File: src/rtl/risc_seq_ctrl_if.sv
// Memory-side handshake bundle for the RISC sequencer: instruction fetch port
// and data-memory access port. The sequencer is the master; memories are slaves.
interface risc_seq_ctrl_if #(
    parameter int PC_W    = 4,
    parameter int INSTR_W = 8
);
    logic               imem_req;
    logic [PC_W-1:0]    imem_addr;
    logic               imem_ack;
    logic [INSTR_W-1:0] imem_rdata;
    logic               dmem_req;
    logic               dmem_we;
    logic               dmem_ack;

    modport master (
        output imem_req, imem_addr, dmem_req, dmem_we,
        input  imem_ack, imem_rdata, dmem_ack
    );

    modport slave (
        input  imem_req, imem_addr, dmem_req, dmem_we,
        output imem_ack, imem_rdata, dmem_ack
    );
endinterface

File: src/rtl/risc_seq_ctrl.sv
// Multi-cycle control sequencer for the 4-bit RISC datapath: owns PC and IR,
// walks FETCH/DECODE/EXEC/MEM/WB and drives regfile, ALU and memory controls.
module risc_seq_ctrl #(
    parameter int PC_W    = 4,
    parameter int INSTR_W = 8,
    parameter int CNT_W   = 8
) (
    input  logic               clk,
    input  logic               rst_n,
    input  logic               run,
    risc_seq_ctrl_if.master    bus,
    input  logic               zero_flag,
    output logic [1:0]         rf_ra,
    output logic [1:0]         rf_rb,
    output logic               rf_we,
    output logic [1:0]         rf_wsel,
    output logic [1:0]         wb_src,
    output logic [1:0]         alu_op,
    output logic               flag_we,
    output logic [PC_W-1:0]    pc,
    output logic [INSTR_W-1:0] ir,
    output logic               halted,
    output logic               illegal,
    output logic [CNT_W-1:0]   retired
);

    typedef enum logic [2:0] {
        S_FETCH  = 3'd0,
        S_DECODE = 3'd1,
        S_EXEC   = 3'd2,
        S_MEM    = 3'd3,
        S_WB     = 3'd4,
        S_HALT   = 3'd5
    } state_t;

    state_t             state_reg,   state_next;
    logic [PC_W-1:0]    pc_reg,      pc_next;
    logic [INSTR_W-1:0] ir_reg,      ir_next;
    logic [CNT_W-1:0]   retired_reg, retired_next;
    logic               illegal_reg, illegal_next;
    logic               pend_reg,    pend_next;

    logic               retire;
    logic               imem_req_c;
    logic               dmem_req_c;
    logic               rf_we_c;
    logic               flag_we_c;

    // Instruction fields; decode is purely a function of IR, so the derived
    // controls stay stable for the whole instruction once IR is loaded.
    logic [3:0]  opcode;
    logic [1:0]  rd;
    logic [1:0]  rs;
    logic [3:0]  imm;
    logic [15:0] op_hot;

    assign opcode = ir_reg[INSTR_W-1 -: 4];
    assign rd     = ir_reg[3:2];
    assign rs     = ir_reg[1:0];
    assign imm    = ir_reg[3:0];

    genvar gi;
    generate
        for (gi = 0; gi < 16; gi++) begin : g_op_dec
            assign op_hot[gi] = (opcode == 4'(gi));
        end
    endgenerate

    logic is_alu, is_ldi, is_ld, is_st, is_flow, is_halt, is_bad;

    assign is_alu  = op_hot[1] | op_hot[2] | op_hot[3] | op_hot[4];
    assign is_ldi  = op_hot[5];
    assign is_ld   = op_hot[6];
    assign is_st   = op_hot[7];
    assign is_flow = op_hot[0] | op_hot[8] | op_hot[9];
    assign is_halt = op_hot[15];
    assign is_bad  = |op_hot[14:10];

    always_ff @(posedge clk or negedge rst_n) begin
        if (!rst_n) begin
            state_reg   <= S_FETCH;
            pc_reg      <= '0;
            ir_reg      <= '0;
            retired_reg <= '0;
            illegal_reg <= 1'b0;
            pend_reg    <= 1'b0;
        end else begin
            state_reg   <= state_next;
            pc_reg      <= pc_next;
            ir_reg      <= ir_next;
            retired_reg <= retired_next;
            illegal_reg <= illegal_next;
            pend_reg    <= pend_next;
        end
    end

    always_comb begin
        state_next   = state_reg;
        pc_next      = pc_reg;
        ir_next      = ir_reg;
        illegal_next = illegal_reg;
        pend_next    = pend_reg;
        retire       = 1'b0;
        imem_req_c   = 1'b0;
        dmem_req_c   = 1'b0;
        rf_we_c      = 1'b0;
        flag_we_c    = 1'b0;

        case (state_reg)
            S_FETCH: begin
                // A request already on the bus is held until acknowledged,
                // even if run is withdrawn in the meantime.
                imem_req_c = run | pend_reg;
                if (imem_req_c && bus.imem_ack) begin
                    ir_next    = bus.imem_rdata;
                    pc_next    = pc_reg + PC_W'(1);
                    pend_next  = 1'b0;
                    state_next = S_DECODE;
                end else begin
                    pend_next  = imem_req_c;
                end
            end
            S_DECODE: begin
                if (is_bad) begin
                    illegal_next = 1'b1;
                    state_next   = S_HALT;
                end else if (is_halt) begin
                    retire     = 1'b1;
                    state_next = S_HALT;
                end else begin
                    state_next = S_EXEC;
                end
            end
            S_EXEC: begin
                if (is_alu || is_ldi) begin
                    state_next = S_WB;
                end else if (is_ld || is_st) begin
                    state_next = S_MEM;
                end else if (is_flow) begin
                    if (op_hot[8] || (op_hot[9] && zero_flag))
                        pc_next = PC_W'(imm);
                    retire     = 1'b1;
                    state_next = S_FETCH;
                end else begin
                    state_next = S_FETCH;
                end
            end
            S_MEM: begin
                dmem_req_c = 1'b1;
                if (bus.dmem_ack) begin
                    if (is_st) begin
                        retire     = 1'b1;
                        state_next = S_FETCH;
                    end else begin
                        state_next = S_WB;
                    end
                end
            end
            S_WB: begin
                rf_we_c    = 1'b1;
                flag_we_c  = is_alu;
                retire     = 1'b1;
                state_next = S_FETCH;
            end
            S_HALT: begin
                state_next = S_HALT;
            end
            default: begin
                state_next = S_FETCH;
            end
        endcase

        if (retire && (retired_reg != {CNT_W{1'b1}}))
            retired_next = retired_reg + CNT_W'(1);
        else
            retired_next = retired_reg;
    end

    always_comb begin
        alu_op = 2'd0;
        if (op_hot[2]) alu_op = 2'd1;
        if (op_hot[3]) alu_op = 2'd2;
        if (op_hot[4]) alu_op = 2'd3;
    end

    always_comb begin
        wb_src = 2'd0;
        if (is_ldi) wb_src = 2'd1;
        if (is_ld)  wb_src = 2'd2;
    end

    assign rf_wsel = is_ldi ? 2'd0 : rd;
    assign rf_ra   = rd;
    assign rf_rb   = rs;
    assign rf_we   = rf_we_c;
    assign flag_we = flag_we_c;
    assign pc      = pc_reg;
    assign ir      = ir_reg;
    assign halted  = (state_reg == S_HALT);
    assign illegal = illegal_reg;
    assign retired = retired_reg;

    assign bus.imem_req  = imem_req_c;
    assign bus.imem_addr = pc_reg;
    assign bus.dmem_req  = dmem_req_c;
    assign bus.dmem_we   = dmem_req_c & is_st;

endmodule

File: src/flat_wrapper.sv
// flat-port wrapper written by rule: the top's interface ports become plain ports
module risc_seq_ctrl_flat 
#(
    parameter int PC_W    = 4,
    parameter int INSTR_W = 8,
    parameter int CNT_W   = 8
)
  (clk, rst_n, run, zero_flag, rf_ra, rf_rb, rf_we, rf_wsel, wb_src, alu_op, flag_we, pc, ir, halted, illegal, retired, bus_imem_req, bus_imem_addr, bus_dmem_req, bus_dmem_we, bus_imem_ack, bus_imem_rdata, bus_dmem_ack);
  risc_seq_ctrl_if #(.PC_W(PC_W), .INSTR_W(INSTR_W)) bus_i ();
  input  logic clk;
  input  logic rst_n;
  input  logic run;
  input  logic zero_flag;
  output logic [1:0] rf_ra;
  output logic [1:0] rf_rb;
  output logic rf_we;
  output logic [1:0] rf_wsel;
  output logic [1:0] wb_src;
  output logic [1:0] alu_op;
  output logic flag_we;
  output logic [PC_W-1:0] pc;
  output logic [INSTR_W-1:0] ir;
  output logic halted;
  output logic illegal;
  output logic [CNT_W-1:0] retired;
  output wire logic [$bits(bus_i.imem_req)-1:0] bus_imem_req;
  output wire logic [$bits(bus_i.imem_addr)-1:0] bus_imem_addr;
  output wire logic [$bits(bus_i.dmem_req)-1:0] bus_dmem_req;
  output wire logic [$bits(bus_i.dmem_we)-1:0] bus_dmem_we;
  input wire logic [$bits(bus_i.imem_ack)-1:0] bus_imem_ack;
  input wire logic [$bits(bus_i.imem_rdata)-1:0] bus_imem_rdata;
  input wire logic [$bits(bus_i.dmem_ack)-1:0] bus_dmem_ack;
  assign bus_imem_req = bus_i.imem_req;
  assign bus_imem_addr = bus_i.imem_addr;
  assign bus_dmem_req = bus_i.dmem_req;
  assign bus_dmem_we = bus_i.dmem_we;
  assign bus_i.imem_ack = bus_imem_ack;
  assign bus_i.imem_rdata = bus_imem_rdata;
  assign bus_i.dmem_ack = bus_dmem_ack;
  risc_seq_ctrl #(.PC_W(PC_W), .INSTR_W(INSTR_W), .CNT_W(CNT_W)) u_core (.clk(clk), .rst_n(rst_n), .run(run), .bus(bus_i), .zero_flag(zero_flag), .rf_ra(rf_ra), .rf_rb(rf_rb), .rf_we(rf_we), .rf_wsel(rf_wsel), .wb_src(wb_src), .alu_op(alu_op), .flag_we(flag_we), .pc(pc), .ir(ir), .halted(halted), .illegal(illegal), .retired(retired));
endmodule
File: config.mk
export PLATFORM = ihp-sg13g2
export DESIGN_NAME = risc_seq_ctrl_flat
export DESIGN_NICKNAME = d
export VERILOG_FILES = /design/src/rtl/risc_seq_ctrl_if.sv /design/src/rtl/risc_seq_ctrl.sv /design/src/flat_wrapper.sv
export SDC_FILE = /design/constraint.sdc
export NUM_CORES = 1
export LEC_CHECK = 0
export ABC_AREA = 1
export BUFFER_PORTS_ARGS = -buffer_cell sg13g2_buf_1
export CORE_MARGIN = 20
export CORE_UTILIZATION = 40
export CTS_BUF_LIST = sg13g2_buf_16
export DETAILED_ROUTE_END_ITERATION = 10
export PLACE_DENSITY = 0.76
export RECOVER_POWER = 50
export SYNTH_ARGS = -nofsm -noshare
export SYNTH_HDL_FRONTEND = slang
export SYNTH_SLANG_ARGS = --single-unit
File: constraint.sdc
create_clock -name clk -period 3.5 [get_ports clk]
set_clock_uncertainty 0.2 [all_clocks]
set_input_delay 0.7 -clock clk [delete_from_list [all_inputs] [get_ports clk]]
set_output_delay 0.7 -clock clk [all_outputs]
set_load 0.02 [all_outputs]
---- After elaboration in Yosys (flattened, before gate mapping) ----
Cells that the tools add are included.
storage, ports and cells
  bits of input ports ..................... 14
  output and inout port bits .............. 41
  bits in registers ....................... 25
operators by class
  add/sub/neg operators ................... 2
  eq/ne operators ......................... 27
  bitwise operators ....................... 7
  reduce and logical (&&, ||, !) cells .... 14
  multiplexer cells ....................... 33
operators by type and width
  cell                                                              count
  4-bit == test (second input constant)                             8
  4-bit two-way mux                                                 5
  3-bit two-way mux                                                 6
  4-bit by 3-bit == test with 1-bit output (second input constant)  4
  3-bit case mux with 5 select lines                                1
  1-bit two-way mux                                                 14
  2-bit two-way mux                                                 5
  8-bit by 1-bit adder with 8-bit output (second input constant)    1
  4-bit by 2-bit == test with 1-bit output (second input constant)  2
  8-bit != test (second input constant)                             1
  4-bit case mux with 2 select lines                                1
  3-bit by 2-bit == test with 1-bit output (second input constant)  2
  3-bit == test (second input constant)                             2
  2-bit by 1-bit != test with 1-bit output (second input constant)  3
  2-bit != test (second input constant)                             3
  1-bit bitwise OR                                                  6
  2-bit AND reduction                                               3
  6-bit AND reduction                                               1
  5-bit OR reduction                                                1
  4-bit by 1-bit adder with 4-bit output (second input constant)    1
  4-bit by 1-bit == test with 1-bit output (second input constant)  1
  4-bit zero test                                                   1
  1-bit case mux with 4 select lines                                1
  3-bit by 1-bit == test with 1-bit output (second input constant)  1
  5 further kinds                                                   9

---- Longest topological paths before layout ----
  word-level depth ........................ 8
  mapped depth ............................ 10

---- Worst setup path before layout ----
Ideal clock, no wire load.
  path kind ............................... reg2out
  from .................................... register u_core.ir_reg[7], in the netlist u_core.ir[7]
  to ...................................... output rf_wsel[0]
  required time ........................... 2.600 ns
  path buffers ............................ 0
  data arrival time ....................... 0.912 ns
  cell stages (with the launch flop) ...... 5
  setup slack ............................. 1.688 ns
  cell sequence ........................... dfrbpq_1 -> inv_1 -> nand2_1 -> nor3_1 -> nor2_1
on the way
  word-level cells in the longest chain between the ends .. 2
ends and longest elaborated chain
  what                                      line                  text
  from (decl)                               risc_seq_ctrl.sv:38   logic [INSTR_W-1:0] ir_reg, ir_next;
  from (signal assigned)                    risc_seq_ctrl.sv:90   ir_reg <= ir_next;
  4-bit by 3-bit == test with 1-bit output  risc_seq_ctrl.sv:65   assign op_hot[gi] = (opcode == 4'(gi));
  2-bit two-way mux                         risc_seq_ctrl.sv:192  assign rf_wsel = is_ldi ? 2'd0 : rd;
  to (decl)                                 flat_wrapper.sv:17    output logic [1:0] rf_wsel;
Every way passes these cells.

---- Worst setup path in the final report ----
  from .................................... register u_core.ir_reg[7], in the netlist u_core.ir[7]
  to ...................................... output flag_we
on the way
  word-level cells in the longest chain between the ends .. 5
  elaborated cells between the ends (all ways) .. 8
  those cells by class .................... 4 x eq/ne; 1 x mux; 3 x bitwise
ends and longest elaborated chain
  what                                                                                                         line                  text
  4-bit by 1-bit == test with 1-bit output / 4-bit by 2-bit == test with 1-bit output (equally long branches)  risc_seq_ctrl.sv:65
  1-bit bitwise OR (2 in series)                                                                               risc_seq_ctrl.sv:71   assign is_alu = op_hot[1] | op_hot[2] | op_hot[3] | op_hot[4];
  1-bit bitwise OR (*)                                                                                         risc_seq_ctrl.sv:71
  1-bit two-way mux (*)                                                                                        risc_seq_ctrl.sv:109  case (state_reg)
  to (decl)                                                                                                    flat_wrapper.sv:20    output logic flag_we;
Mark *: on every way between the ends. The rest lies on a longest branch, timed or not.

==> impl_metrics.json <==
{
  "synth.avg_cell_area_sq_um": 13.6,
  "timing.final.crit_period_ns": 1.94,
  "gp_congestion": 0.527,
  "drive_above_1_share_pct": 2.83,
  "synthTopCellsByCount": "nand2_1 (35), inv_1 (27), dfrbpq_1 (25)",
  "portBuffers": 54,
  "busiest_layer": "Metal2",
  "fin_tns_setup_ns": 0,
  "grt_use_total_pct": 5.31,
  "drv_slew": 0,
  "synth_nets": 204,
  "die_h_um": 120,
  "htree_levels": 2,
  "setup_ws_ns": 1.56,
  "crit_type": "flop to output pin",
  "ys.flop_type": "dfrbpq_1",
  "status": "completed",
  "setup_viol": 0,
  "synth.top_cell.area_share_pct": 47.5,
  "relSlewSlack_pct": 86.4,
  "syn-instance-count": 190,
  "grt.overflow.total": 0,
  "via_per_inst": 5.10,
  "routed_wl_um": 5170,
  "layout.nets": 260,
  "crit_required_ns": 2.60,
  "metal2_usage_pct": 14.1,
  "hpwlAfterDp_um": 4320,
  "grt_pass1_vias": 1290,
  "clk_latency_ns": 0.13,
  "num_rows": 20,
  "p_per_area_nw_per_um2": 432,
  "netlist_top_cells_area": "dfrbpq_1 (47%), nand2_1 (9.8%), nor2_1 (6.2%), inv_1 (5.7%), nand3_1 (5.3%)",
  "critical-path-top-delay-family": "simple AND/OR/NAND/NOR gates",
  "hold_ws_ns": 0.0821,
  "post-place-ws_ns": 1.58,
  "tap-cell-count": 0,
  "grt_max_degree": 9,
  "drv_fanout": 0,
  "worst_pin_slew_ns": 0.340,
  "ys_seq_area_share_pct": 47.5,
  "finalHoldViolations": 0,
  "cp_slowest_cell": "dfrbpq_1",
  "drtPass1Iterations": 4,
  "cp_data_arrival_time_ns": 1.04,
  "clockBufferDepth": 2,
  "synth_top_area_cell": "dfrbpq_1",
  "drc_errors": 0,
  "max_freq_mhz": 517,
  "crit_fanout": 5,
  "yosysMostFrequentCell": "nand2_1",
  "startpoint_type": "flop",
  "rsz0062_at_grt": "no",
  "die-area_sq_um": 14500,
  "area_growth_pct": 23.2,
  "ys_types": 20,
  "ant_nets": 0,
  "cts-root-buf": "buf_16",
  "netlist_area_sq_um": 2580,
  "peakVddDrop_mv": 3.00,
  "synth_warnings": 1,
  "initial_utilization_pct": 42.8,
  "num_vias": 1259,
  "worst_setup_path_end_kind": "output pin",
  "critPathBufInv": 3,
  "cts.repair.resized": 0,
  "grtUsagemetal3_pct": 7.99,
  "crit_path_cell_trace": "inv_1 -> nand2_1 -> inv_1 -> nand2_1 -> o21ai_1 -> and2_1 -> buf_1",
  "grt_pass1_wl_um": 8370,
  "final_util_pct": 52.8,
  "wl_per_cell_um": 20.9,
  "chipWidth_um": 120,
  "path_clk_slew_ns": 0.02,
  "diodes": 0,
  "period_share_pct": 55.3,
  "drt_iter0_drc": 21,
  "ios": 55,
  "antenna_found_initial": 0,
  "holdBufCountCts": 0,
  "grt_use_metal4_pct": 0,
  "worst_path_largest_cell_delay_ns": 0.20,
  "cts_setup_buffers": 0,
  "ys_ff_latch": 25,
  "max_cap_viol_count": 0,
  "cts_tree": "done",
  "numCtsBuffers": 5,
  "leakage_nw": 196,
  "core_sq_um": 6020,
  "cts.sinks": 25,
  "hp-class": "flop to flop"
}
## cell usage in the layout, fill, tap and decap left out, drive strengths merged
cell type,n
nor2b,5
xnor2,3
nand3,15
nand2b,3
nor3,5
o21ai,13
dfrbpq,25
and2,2
nor2,22
nand4,1
nand2,36
nor4,1
buf,66
inv,30
xor2,1
mux2,5
a21oi,13
a22oi,1
## worst reg2reg max path, stage by stage (launching register included)
cell and delay, ns:
dfrbpq_1 0.24, nand3_1 0.23, nor3_2 0.15, nand4_1 0.33, nand2_2 0.15, nand2_1 0.07
nand2_1 0.04
## final cells by class
type                       count  area [sq um]
multi-input combinational    126          1120
clock inverter                 3          16.3
clock buffer                   5           227
inverter                      27           147
timing repair buffer          61           443
fill                         343          2840
sequential                    25          1220
## stage by stage
step                      power, mW  instances  cell area (sq um)
after floorplan               0.939        190               2580
after global placement         1.08        239               2940
after detailed placement       1.09        239               2940
after CTS                      1.39        247               3180
after global routing           1.46        247               3180
final                          1.37        247               3180
## power by group
group | internal, mW | total [mW] | switching (mW)
clock | 0.211 | 0.295 | 0.0843
sequential | 0.536 | 0.603 | 0.0665
combinational | 0.166 | 0.475 | 0.309
total | 0.913 | 1.37 | 0.460
## path summary, 6_finish.rpt
| path | slack, ns | from | endpoint | depth (start not counted) |
|---|---|---|---|---|
| setup / recovery | 1.56 | u_core.ir[7] | flag_we | 7 |
| hold / removal | 0.08 | u_core.illegal | u_core.illegal | 1 |
| setup reg to reg | 1.96 | u_core.retired[0] | u_core.retired[1] | 6 |
| hold reg to reg | 0.08 | u_core.illegal | u_core.illegal | 1 |
| max in group asynchronous | 1.98 | rst_n | u_core.retired[1] | 3 |
| min in group asynchronous | 0.64 | rst_n | u_core.pend_reg | 1 |
## cells by family after synthesis
family / count (synthesis) / synth area share, %
AND/OR/NAND/NOR: 90 / 28.1
buffers and inverters: 39 / 9.07
AO/OA/AOI/OAI: 27 / 9.56
flip-flops: 25 / 47.5
multiplexers: 5 / 3.52
XOR/XNOR: 4 / 2.25
## metal layers
metal   up-vias  share of wire (%)  wire, um
Metal3       12                 44      2280
Metal1      728                  -         -
Metal4        0               0.62        32
Metal2      519                 55      2860
Metal5        -                  0         0
Power figures use the tool's default switching activity.
